`src/rtl/lift_req_latch.sv`:
```
// Call latch and direction arbiter for a 3-floor lift controller.
// Buttons are synchronised and edge-detected, then held until served; one target floor per cycle.
module lift_req_latch #(
  parameter int SYNC_STAGES = 2
) (
  input  logic       clk,
  input  logic       reset,
  input  logic [2:0] car_btn,
  input  logic [1:0] hall_up_btn,
  input  logic [1:0] hall_dn_btn,
  input  logic [1:0] cur_flr,
  input  logic       door,
  output logic [1:0] flr_sel,
  output logic [1:0] up_sel,
  output logic [1:0] down_sel,
  output logic [6:0] pending,
  output logic [1:0] dir
);

  typedef enum logic [1:0] {
    IDLE = 2'b00,
    UP   = 2'b01,
    DN   = 2'b10
  } dir_t;

  dir_t       state;
  dir_t       state_next;
  logic [6:0] btn;
  logic [6:0] sync_q [SYNC_STAGES];
  logic [6:0] prev_q;
  logic [6:0] rise;
  logic [6:0] clr;
  logic [2:0] floor_req;
  logic       here;
  logic [1:0] low_above;
  logic [1:0] high_below;
  logic [1:0] target;
  logic       car_hit;
  logic       up_hit;
  logic       dn_hit;

  // Bit order matches the pending vector: {hall_dn[1:0], hall_up[1:0], car[2:0]}.
  assign btn  = {hall_dn_btn, hall_up_btn, car_btn};
  assign rise = sync_q[SYNC_STAGES-1] & ~prev_q;
  assign dir  = state;

  // NOTE: sequential state uses non-blocking assignments so every flop samples pre-edge values.
  always_ff @(posedge clk or negedge reset) begin
    if (!reset) begin
      for (int i = 0; i < SYNC_STAGES; i++) sync_q[i] <= '0;
      prev_q <= '0;
    end else begin
      sync_q[0] <= btn;
      for (int i = 1; i < SYNC_STAGES; i++) sync_q[i] <= sync_q[i-1];
      prev_q <= sync_q[SYNC_STAGES-1];
    end
  end

  // NOTE: every combinational output gets a default first, so no path can infer a latch.
  always_comb begin
    clr = '0;
    if (door) begin
      case (cur_flr)
        2'b01:   clr = 7'b0001001;
        2'b10:   clr = 7'b0110010;
        2'b11:   clr = 7'b1000100;
        default: clr = '0;
      endcase
    end
  end

  // Clear is applied after set, so a press landing on a served floor is dropped.
  always_ff @(posedge clk or negedge reset) begin
    if (!reset) pending <= '0;
    else        pending <= (pending | rise) & ~clr;
  end

  assign floor_req[0] = pending[0] | pending[3];
  assign floor_req[1] = pending[1] | pending[4] | pending[5];
  assign floor_req[2] = pending[2] | pending[6];

  always_comb begin
    here       = 1'b0;
    low_above  = 2'b00;
    high_below = 2'b00;
    case (cur_flr)
      2'b01: begin
        here      = floor_req[0];
        low_above = floor_req[1] ? 2'b10 : (floor_req[2] ? 2'b11 : 2'b00);
      end
      2'b10: begin
        here       = floor_req[1];
        low_above  = floor_req[2] ? 2'b11 : 2'b00;
        high_below = floor_req[0] ? 2'b01 : 2'b00;
      end
      2'b11: begin
        here       = floor_req[2];
        high_below = floor_req[1] ? 2'b10 : (floor_req[0] ? 2'b01 : 2'b00);
      end
      default: begin
        here       = 1'b0;
        low_above  = 2'b00;
        high_below = 2'b00;
      end
    endcase
  end

  // Calls at the current floor win in every state; direction only chooses the fallback side.
  always_comb begin
    target = 2'b00;
    if (here) begin
      target = cur_flr;
    end else begin
      case (state)
        UP:      target = low_above;
        DN:      target = high_below;
        default: target = (low_above != 2'b00) ? low_above : high_below;
      endcase
    end
  end

  always_comb begin
    state_next = state;
    if (cur_flr != 2'b00) begin
      case (state)
        DN:      state_next = (high_below != 2'b00) ? DN :
                              (low_above  != 2'b00) ? UP : IDLE;
        default: state_next = (low_above  != 2'b00) ? UP :
                              (high_below != 2'b00) ? DN : IDLE;
      endcase
    end
  end

  always_comb begin
    car_hit = 1'b0;
    up_hit  = 1'b0;
    dn_hit  = 1'b0;
    case (target)
      2'b01: begin
        car_hit = pending[0];
        up_hit  = pending[3];
      end
      2'b10: begin
        car_hit = pending[1];
        up_hit  = pending[4];
        dn_hit  = pending[5];
      end
      2'b11: begin
        car_hit = pending[2];
        dn_hit  = pending[6];
      end
      default: begin
        car_hit = 1'b0;
        up_hit  = 1'b0;
        dn_hit  = 1'b0;
      end
    endcase
  end

  always_ff @(posedge clk or negedge reset) begin
    if (!reset) begin
      state    <= IDLE;
      flr_sel  <= 2'b00;
      up_sel   <= 2'b00;
      down_sel <= 2'b00;
    end else begin
      state    <= state_next;
      flr_sel  <= car_hit ? target : 2'b00;
      up_sel   <= up_hit  ? target : 2'b00;
      down_sel <= dn_hit  ? target : 2'b00;
    end
  end

endmodule

```
`config.mk`:
```
export PLATFORM = ihp-sg13g2
export DESIGN_NAME = lift_req_latch
export DESIGN_NICKNAME = d
export VERILOG_FILES = /design/src/rtl/lift_req_latch.sv
export SDC_FILE = /design/constraint.sdc
export NUM_CORES = 1
export LEC_CHECK = 0
export ABC_AREA = 0
export BUFFER_PORTS_ARGS = -buffer_cell sg13g2_buf_2
export CORE_UTILIZATION = 35
export CTS_BUF_LIST = sg13g2_buf_8
export DETAILED_ROUTE_END_ITERATION = 7
export PLACE_DENSITY = 0.59
export REMOVE_ABC_BUFFERS = 1
export SLEW_MARGIN = 20
export SYNTH_ARGS = -nofsm -noshare
export SYNTH_HDL_FRONTEND = slang
export SYNTH_SLANG_ARGS = --single-unit
```
`constraint.sdc`:
```
create_clock -name clk -period 2.6 [get_ports clk]
set_input_delay 0.26 -clock clk [delete_from_list [all_inputs] [get_ports clk]]
set_output_delay 0.26 -clock clk [all_outputs]
set_load 0.02 [all_outputs]
```
==> results of run 1 <==
## area by class of cell
cell class                      instances  area (µm²)
Clock inverter                          4       21.77
Timing Repair Buffer                   31       272.2
Clock buffer                            9       212.3
Sequential cell                        36        1764
Multi-Input combinational cell         62       606.0
Inverter                               10       61.69
Fill cell                             400        3692
## worst max path at each step
stage | slack (ps) | from | to
after floorplan | 1540 | pending[2]$_DFF_PN0_ | flr_sel[0]$_DFF_PN0_
after global placement | 1370 | cur_flr[0] | flr_sel[0]$_DFF_PN0_
after detailed placement | 1310 | cur_flr[0] | flr_sel[0]$_DFF_PN0_
after CTS | 1410 | pending[2]$_DFF_PN0_ | flr_sel[0]$_DFF_PN0_
after global routing | 1300 | pending[2]$_DFF_PN0_ | flr_sel[0]$_DFF_PN0_
final | 1410 | pending[6]$_DFF_PN0_ | flr_sel[0]$_DFF_PN0_
## synth_stat cells, types with 2 or more instances
cell	number
a21oi_1	16
and2_1	2
and3_1	2
dfrbpq_1	36
inv_1	8
nand2b_1	2
nand3_1	7
nor2_1	12
nor3_1	2
o21ai_1	6
## metal layers
metal   wire length, µm  vias to the layer above  GRT usage
Metal2             1841                      384     0.1014
Metal1                -                      486          -
Metal3             1809                        6    0.06811
Metal4               19                        0  0.0003358
Metal5                0                        -          0
## power breakdown
group	switching, µW	internal (µW)
clock network	143	258
registers	17.4	784
logic	61.1	41.2
## registers in the layout (all words and copies together), names as in the netlist
signal,cells
flr_sel,2
prev_q,7
down_sel,2
up_sel,2
sync_q,14
pending,7
dir,2
## per-stage QoR
step           utilization  hold slack, ps  instance area (µm²)
2_1_floorplan            -           183.6                 2431
3_3_place_gp        0.4078           184.4                 2703
3_5_place_dp        0.4078           184.5                 2703
4_1_cts             0.4431           169.1                 2938
5_1_grt             0.4431           161.0                 2938
6_report            0.4431           179.9                 2938
## logic make-up (layout without fill, tap and decap cells)
group                  after synthesis  in the layout  synth area share
multiplexers                         1              1          0.007326
flip-flops                          36             36            0.7121
buffers and inverters               11             54           0.04322
AO/OA/AOI/OAI                       24             24           0.09158
AND/OR/NAND/NOR                     37             37            0.1458
==> impl_metrics.env, run 1 <==
export IMPL_outcome="finished, final reports clean"
export IMPL_via_count=876
export IMPL_skew_ps=3.083
export IMPL_synthTopCellsByArea="dfrbpq_1 71%, a21oi_1 5.9%, nor2_1 3.5%"
export IMPL_slowest_stage="a221oi_1"
export IMPL_wl_per_cell_um=24.15
export IMPL_min_delay_worst_endpoint="sync_q[13]$_DFF_PN0_"
export IMPL_drive_gt1_frac=0.2829
export IMPL_hold_path_class="input pin to register"
export IMPL_dr_pass1_iters=4
export IMPL_cts_sinks=36
export IMPL_ant_nets=0
export IMPL_slew_viol_final=0
export IMPL_grt_max_degree=9
export IMPL_p_leak_uw=0.2467
export IMPL_cts_buffers=9
export IMPL_antenna_found_initial=0
export IMPL_path_clk_slew_ps=30
export IMPL_row_count=21
export IMPL_hold_viol=0
export IMPL_cp_data_arrival_time_ps=1240
export IMPL_n_tap_cell=0
export IMPL_cts_setup_buffers=0
export IMPL_worstRegToRegCells=5
export IMPL_grt_pass1_vias=952
export IMPL_total_power_uw=1305
export IMPL_drt_vias_per_instance=5.763
export IMPL_critPathLaunchType="register"
export IMPL_syn_inst=109
export IMPL_grt_use_total=0.04147
export IMPL_min_period_over_period=0.4571
export IMPL_cp_max_fo=5
export IMPL_ys_seq_area_frac=0.7121
export IMPL_worstHoldStart="hall_dn_btn[1]"
export IMPL_drt_wl_total_mm=3.671
export IMPL_cts_resized=0
export IMPL_crit_path_end_kind="register"
export IMPL_crit_chain="or2_1 -> o21ai_1 -> a221oi_1 -> mux2_1 -> nor2b_1"
export IMPL_final_nets=162
export IMPL_hpwl_mm=2.781
export IMPL_dp_slack_ps=1305
export IMPL_drv_fanout=0
export IMPL_overflow=0
export IMPL_syn_area_per_cell_um2=22.72
export IMPL_core_um2=6630
export IMPL_yosys_most_used_dff="dfrbpq_1"
export IMPL_holdPathStages=1
export IMPL_cellPowerDensity_nw_per_um2=444.3
export IMPL_crit_reg2reg_capture="flr_sel[0]$_DFF_PN0_"
export IMPL_setup_viol=0
export IMPL_final_cells=152
export IMPL_slew_headroom=0.8972
export IMPL_ys_warn_count=1
export IMPL_die_w_um=119.1
export IMPL_die_h_um=119.1
export IMPL_netlist_area_leader_share=0.7121
export IMPL_r2r_start="pending[6]$_DFF_PN0_"
export IMPL_worst_pin_slew_ps=257.8
export IMPL_cts_buffer_depth=2
export IMPL_placed_cells=139
export IMPL_peakVddDrop_v=0.002962
export IMPL_cts_tree="done"
export IMPL_cp_slowest_stage_delay_ps=280
export IMPL_ys_types=26
export IMPL_die_area_um2=14190
export IMPL_rsz0062_at_grt="false"
export IMPL_worstSetupPathType="register to register"
export IMPL_drtIter0Drc=78
export IMPL_min_period_ps=1188
export IMPL_ios=27
export IMPL_layout_commonest_cell="dfrbpq_1"
export IMPL_start_util=0.3736
export IMPL_path_depth=5
export IMPL_cts_htree_levels=3
export IMPL_reg2reg_slack_ps=1410
export IMPL_critPathBufInv=0
export IMPL_grt_first_pass_wirelength_mm=6.148
export IMPL_required_ps=2650
export IMPL_synthToLayoutAreaGrowth_pct=18.61
export IMPL_num_antenna_cells=0
export IMPL_fmax_mhz=841.4
export IMPL_cts_root_buf="buf_8"
export IMPL_critPathTopFamily="compound AO/OA/AOI/OAI gates"
export IMPL_syn_area_um2=2477
export IMPL_tns_ps=0
export IMPL_ys_ff_latch=36
export IMPL_most_common_layout_cells="36 x dfrbpq_1, 26 x buf_2, 16 x a21oi_1"
export IMPL_drv_cap=0
export IMPL_setup_ws_ps=1412
export IMPL_cts_hold_buf=0
export IMPL_synth_top_area_cell="dfrbpq_1"
export IMPL_insertion_delay_ps=170
export IMPL_place_gp_congestion=0.4690
export IMPL_drc=0
export IMPL_port_buffers=26
(Power assumes the default switching activity.)
==> run 2, diff against run 1 <==
--- a/config.mk
+++ b/config.mk
@@ -10,7 +10,7 @@
 export CORE_UTILIZATION = 35
 export CTS_BUF_LIST = sg13g2_buf_8
 export DETAILED_ROUTE_END_ITERATION = 7
-export PLACE_DENSITY = 0.59
+export PLACE_DENSITY = 0.61
 export REMOVE_ABC_BUFFERS = 1
 export SLEW_MARGIN = 20
 export SYNTH_ARGS = -nofsm -noshare
==> constraint.sdc (replaced) <==
create_clock -name clk -period 0.98 [get_ports clk]
set_input_delay 0.098 -clock clk [delete_from_list [all_inputs] [get_ports clk]]
set_output_delay 0.098 -clock clk [all_outputs]
set_load 0.02 [all_outputs]
==> run 2 against run 1 <==
Against the previous run: the flow now finishes with violations (setup timing); worst setup slack got worse by 1500 ps; non-clock buffer count rose by 23; sequential cell count did not move; total power rose to 2.7 times the previous value; global-route usage rose by 0.36 points; maximum frequency rose by 16%; clock power rose to 2.7 times the previous value; critical endpoint unchanged.
==> impl_metrics.env, run 2 (synthesized netlist as in run 1, its figures left out) <==
export IMPL_outcome="finished, violations left"
export IMPL_violations="setup timing"
export IMPL_worstHoldStart="hall_dn_btn[0]"
export IMPL_required_ps=1030
export IMPL_cts_root_buf="buf_8"
export IMPL_worstSetupPathType="register to register"
export IMPL_fmax_mhz=975.5
export IMPL_placed_cells=155
export IMPL_route_metal3_wl_mm=1.692
export IMPL_start_util=0.3736
export IMPL_dr_pass1_iters=4
export IMPL_min_delay_worst_endpoint="sync_q[12]$_DFF_PN0_"
export IMPL_min_period_over_period=1.046
export IMPL_synthToLayoutAreaGrowth_pct=26.52
export IMPL_fill_cells=400
export IMPL_skew_ps=1.497
export IMPL_r2r_start="pending[2]$_DFF_PN0_"
export IMPL_layout_commonest_cell="dfrbpq_1"
export IMPL_final_nets=185
export IMPL_grt_pass1_vias=1012
export IMPL_postLayoutCoreUtil=0.4726
export IMPL_hpwl_mm=3.031
export IMPL_wl_per_cell_um=23.90
export IMPL_cts_buffer_depth=2
export IMPL_grt_max_degree=9
export IMPL_ios=27
export IMPL_core_um2=6630
export IMPL_via_count=992
export IMPL_slew_viol_final=0
export IMPL_reg_largest_list="sync_q: 14 flops, pending: 7 flops, prev_q: 7 flops"
export IMPL_slew_headroom=0.9118
export IMPL_setup_ws_ps=-45.07
export IMPL_hold_viol=0
export IMPL_num_antenna_cells=0
export IMPL_rsz0062_at_grt="true"
export IMPL_drv_fanout=0
export IMPL_antenna_found_initial=0
export IMPL_p_leak_uw=0.2357
export IMPL_power_switching_uw=615.4
export IMPL_grt_use_total=0.04503
export IMPL_final_cells=175
export IMPL_reg2reg_slack_ps=-50
export IMPL_min_period_ps=1025
export IMPL_critPathLaunchType="register"
export IMPL_hold_ws_ps=16.88
export IMPL_cts_buffers=9
export IMPL_p_int_uw=2905
export IMPL_drive_gt1_frac=0.2743
export IMPL_die_h_um=119.1
export IMPL_seqPwrFrac=0.599
export IMPL_drtIter0Drc=58
export IMPL_grt_first_pass_wirelength_mm=6.645
export IMPL_sw_frac_of_total=0.1748
export IMPL_crit_reg2reg_capture="flr_sel[0]$_DFF_PN0_"
export IMPL_port_buffers=26
export IMPL_worst_pin_slew_ps=221.0
export IMPL_ant_nets=0
export IMPL_cp_data_arrival_time_ps=1080
export IMPL_cts_sinks=36
export IMPL_p_comb_frac=0.096
export IMPL_wl_metal4_um=170
export IMPL_peakVddDrop_v=0.006073
export IMPL_crit_path_end_kind="register"
export IMPL_insertion_delay_ps=170
export IMPL_drt_vias_per_instance=5.669
export IMPL_worstRegToRegCells=5
export IMPL_clockPowerShare=0.305
export IMPL_holdPathStages=1
export IMPL_path_clk_slew_ps=30
export IMPL_die_w_um=119.1
export IMPL_cts_htree_levels=3
export IMPL_overflow=0
export IMPL_dp_slack_ps=-67.44
export IMPL_drt_metal2_wl_mm=2.320
export IMPL_cellPowerDensity_nw_per_um2=1124
export IMPL_place_gp_congestion=0.4893
export IMPL_setup_viol=4
export IMPL_most_common_layout_cells="35 x dfrbpq_1, 28 x buf_2, 25 x buf_1"
export IMPL_drv_cap=0
export IMPL_die_area_um2=14190
export IMPL_row_count=21
export IMPL_hold_path_class="input pin to register"
export IMPL_total_power_uw=3521
export IMPL_drt_wl_total_mm=4.183
export IMPL_largest_register_ffs=14
export IMPL_cp_max_fo=5
export IMPL_cts_tree="done"
export IMPL_n_tap_cell=0
export IMPL_drc=0
export IMPL_regMostFlops="sync_q"
==> run 2: changes by cell type in the layout (fill, tap and decap cells not counted), sizes merged <==
cell,before,now
buf,40,62
dlygate4sd3,0,1
==> run 2: worst max path at each step <==
stage	start	end	slack, ps	cells past startpoint
2_1_floorplan	pending[2]$_DFF_PN0_	flr_sel[0]$_DFF_PN0_	-80	5
6_report	pending[2]$_DFF_PN0_	flr_sel[0]$_DFF_PN0_	-50	5
3_3_place_gp	dir[0]$_DFFE_PN0P_	flr_sel[0]$_DFF_PN0_	-3	5
4_1_cts	dir[0]$_DFFE_PN0P_	flr_sel[0]$_DFF_PN0_	-20	5
5_1_grt	dir[0]$_DFFE_PN0P_	flr_sel[0]$_DFF_PN0_	-100	5
3_5_place_dp	dir[0]$_DFFE_PN0P_	up_sel[1]$_DFF_PN0_	-70	6
==> run 2: power groups by stage <==
stage | Combinational (µW) | Sequential [µW] | Clock [µW]
6_report | 337 | 2110 | 1080
5_1_grt | 372 | 2120 | 1160
4_1_cts | 337 | 2110 | 1100
3_5_place_dp | 321 | 2120 | 0
3_3_place_gp | 311 | 2120 | 0
2_1_floorplan | 106 | 2170 | 0
==> run 2: critical path, stage by stage, from the launching register on <==
cell and delay, ps:
dfrbpq_1 180, or2_1 140, o21ai_1 90, a221oi_1 230, mux2_1 210, nor2b_1 70
==> run 2: layout make-up <==
cell class	instances	area, µm²	share of cell area
sequential	36	1765	0.5634
multi-input combinational	62	620.5	0.1980
timing repair buffer	54	451.8	0.1442
clock buffer	9	212.3	0.06775
inverter	10	61.69	0.01969
clock inverter	4	21.77	0.006948
==> run 2: per-stage QoR <==
stage	instance area [µm²]	TNS, ps
6_report	3133	-78.29
3_5_place_dp	2820	-149.7
3_3_place_gp	2820	-5.055
5_1_grt	3133	-498.0
4_1_cts	3123	-20.01
2_1_floorplan	2431	-84.31
==> run 2: routing by layer <==
layer / vias to the layer above / share of wire / track usage
Metal5: - / 0 / 0
Metal4: 0 / 0.041 / 0
Metal3: 25 / 0.40 / 0.06404
Metal2: 433 / 0.55 / 0.1236
Metal1: 534 / - / -
==> run 2: timing repair <==
item	4_1_cts	5_1_grt
setup endpoints to repair	5	6
hold buffers	0	1
setup buffers	7	0
endpoints found under the hold margin	0	1
pin swaps	4	4
gates resized for setup	3	1
==> run 3, diff against run 2 <==
--- a/config.mk
+++ b/config.mk
@@ -5,7 +5,7 @@
 export SDC_FILE = /design/constraint.sdc
 export NUM_CORES = 1
 export LEC_CHECK = 0
-export ABC_AREA = 0
+export ABC_AREA = 1
 export BUFFER_PORTS_ARGS = -buffer_cell sg13g2_buf_2
 export CORE_UTILIZATION = 35
 export CTS_BUF_LIST = sg13g2_buf_8
==> run 3 against run 2 <==
Against the previous run: the flow still finishes with violations (setup timing); critical path type unchanged; largest power group unchanged; non-clock buffer count is 6 higher; global-route usage shrank 0.28 points; core utilization is 1.8 points higher; sequential power up 2%; die area up 0.21%.
==> impl_metrics.env, run 3 <==
export IMPL_outcome="finished, violations left"
export IMPL_violations="setup timing"
export IMPL_num_antenna_cells=0
export IMPL_drt_metal2_wl_mm=2.138
export IMPL_synthTopCellsByArea="dfrbpq_1 71%, nand2_1 3.8%, nand2_2 3.5%"
export IMPL_synth_top_area_cell="dfrbpq_1"
export IMPL_ios=27
export IMPL_rsz0062_at_grt="true"
export IMPL_wl_per_cell_um=19.66
export IMPL_ys_seq_area_frac=0.7101
export IMPL_regMostFlops="sync_q"
export IMPL_die_area_um2=14220
export IMPL_min_period_ps=1041
export IMPL_grt_use_total=0.04225
export IMPL_cts_buffers=9
export IMPL_netlist_area_leader_share=0.7101
export IMPL_path_clk_slew_ps=30
export IMPL_hold_viol=0
export IMPL_ys_warn_count=1
export IMPL_critPathLaunchType="register"
export IMPL_drt_vias_per_instance=5.082
export IMPL_cp_data_arrival_time_ps=1090
export IMPL_die_h_um=119.2
export IMPL_worstSetupPathType="register to register"
export IMPL_drtIter0Drc=52
export IMPL_fmax_mhz=960.7
export IMPL_cts_sinks=36
export IMPL_skew_ps=1.824
export IMPL_drv_cap=0
export IMPL_stdcell_area_um2=3250
export IMPL_slew_viol_final=0
export IMPL_synthToLayoutAreaGrowth_pct=30.83
export IMPL_cts_htree_levels=3
export IMPL_via_count=986
export IMPL_dp_slack_ps=-114.6
export IMPL_drv_fanout=0
export IMPL_place_gp_congestion=0.4755
export IMPL_cts_root_buf="buf_8"
export IMPL_overflow=0
export IMPL_cellPowerDensity_nw_per_um2=1112
export IMPL_ant_nets=0
export IMPL_grt_use_metal2=0.1123
export IMPL_layout_commonest_cell="dfrbpq_1"
export IMPL_dr_pass1_iters=4
export IMPL_cp_max_fo=3
export IMPL_reg_largest_list="sync_q: 14 flops, pending: 7 flops, prev_q: 7 flops"
export IMPL_drc=0
export IMPL_syn_inst=121
export IMPL_yosys_most_used_dff="dfrbpq_1"
export IMPL_required_ps=1030
export IMPL_total_power_uw=3615
export IMPL_crit_chain="nor2_2 -> inv_2 -> nand2_2 -> nand2_2 -> nand3_1 -> buf_2 -> nand2_2 -> a21oi_2 -> nand3_1 -> nand2_2 -> nor2b_2 -> nor2b_2"
export IMPL_drive_gt1_frac=0.3247
export IMPL_slowest_stage="dfrbpq_2"
export IMPL_cp_slowest_stage_delay_ps=180
export IMPL_cp_common_cell="nand2_2"
export IMPL_metal3_usage=0.06277
export IMPL_use_metal4=0
export IMPL_slew_headroom=0.9122
export IMPL_grt_first_pass_wirelength_mm=6.206
export IMPL_peakVddDrop_v=0.005894
export IMPL_ys_ff_latch=36
export IMPL_placed_cells=174
export IMPL_hold_ws_ps=19.54
export IMPL_cts_buffer_depth=2
export IMPL_setup_ws_ps=-60.88
export IMPL_placed_cell_area_um2=2916
export IMPL_n_tap_cell=0
export IMPL_critPathBufInv=2
export IMPL_setup_viol=4
export IMPL_worst_pin_slew_ps=220.1
export IMPL_hpwl_mm=2.981
export IMPL_critPathTopFamily="simple AND/OR/NAND/NOR gates"
export IMPL_row_count=21
export IMPL_hold_path_class="input pin to register"
export IMPL_min_period_over_period=1.062
export IMPL_final_nets=204
export IMPL_cts_tree="done"
export IMPL_most_common_layout_cells="32 x dfrbpq_1, 31 x buf_1, 27 x buf_2"
export IMPL_crit_path_end_kind="register"
export IMPL_core_um2=6630
export IMPL_syn_area_um2=2484
export IMPL_ys_top_cells_by_count="36 x dfrbpq_1, 15 x inv_1, 13 x nand2_1, 8 x nand2_2, 8 x nor2_1"
export IMPL_yosysMostFrequentCell="dfrbpq_1"
export IMPL_start_util=0.3747
export IMPL_syn_area_per_cell_um2=20.53
export IMPL_port_buffers=26
export IMPL_die_w_um=119.2
export IMPL_grt_pass1_vias=988
export IMPL_wl_metal4_um=166
export IMPL_grt_busiest_layer="Metal2"
export IMPL_route_metal3_wl_mm=1.510
export IMPL_ys_types=18
export IMPL_p_leak_uw=0.2308
export IMPL_drt_wl_total_mm=3.815
export IMPL_largest_register_ffs=14
export IMPL_grt_max_degree=9
export IMPL_insertion_delay_ps=170
export IMPL_antenna_found_initial=0
export IMPL_final_cells=194
## run 3: what timing repair did
item	4_1_cts	5_1_grt
hold endpoints to repair	0	2
gates cloned	0	0
resized for setup	0	10
pin swaps	1	9
hold buffers	0	2
setup buffers	3	3
setup endpoints to repair	4	7
## run 3: path summary, 6_finish.rpt
kind                                 startpoint              endpoint  slack [ps]  cells after the start
hold reg to reg            sync_q[13]$_DFF_PN0_   sync_q[6]$_DFF_PN0_         190                      0
hold / removal                   hall_up_btn[0]  sync_q[10]$_DFF_PN0_          20                      1
min in group asynchronous                 reset   prev_q[5]$_DFF_PN0_         260                      2
max in group asynchronous                 reset    dir[1]$_DFFE_PN0P_         560                      2
setup reg to reg           pending[6]$_DFF_PN0_  flr_sel[0]$_DFF_PN0_         -60                     12
setup / recovery           pending[6]$_DFF_PN0_  flr_sel[0]$_DFF_PN0_         -60                     12
## run 3: metal layers
| metal | share of wire | vias up |
|---|---|---|
| Metal5 | 0 | - |
| Metal4 | 0.044 | 0 |
| Metal3 | 0.40 | 34 |
| Metal2 | 0.56 | 392 |
| Metal1 | - | 560 |
## run 3: cell type report
type,count,area (µm²)
fillers,386,3380
flip-flops and latches,36,1771
multi-input cells,67,633.2
repair buffers,60,502.6
clock buffers,9,212.3
inverters,18,108.9
clock inverters,4,21.77
## run 3: metrics by stage
| stage | utilization | setup TNS (ps) |
|---|---|---|
| floorplan | - | -107.6 |
| global placement | 0.4398 | -134.2 |
| detailed placement | 0.4398 | -313.5 |
| CTS | 0.4784 | -104.5 |
| global route | 0.4901 | -751.0 |
| finish | 0.4901 | -162.5 |
## run 3: worst reg2reg max path: stages (launching register included)
cell	delay, ps
dfrbpq_2	180
nor2_2	90
inv_2	50
nand2_2	40
nand2_2	50
nand3_1	60
buf_2	90
nand2_2	60
a21oi_2	90
nand3_1	110
nand2_2	50
nor2b_2	30
nor2b_2	40
## run 3: where the power goes
group,switching [µW],total [µW],internal (µW)
Sequential,35.0,2150,2110
Clock,383,1070,685
Combinational,229,401,172
Total,648,3610,2970
## run 3: kinds of logic (layout without fill, tap and decap cells)
logic type | Yosys count | count (layout) | share of synthesized area
AO/OA/AOI/OAI | 15 | 15 | 0.05765
buffers and inverters | 18 | 91 | 0.04310
flip-flops | 36 | 36 | 0.7101
AND/OR/NAND/NOR | 52 | 52 | 0.1892
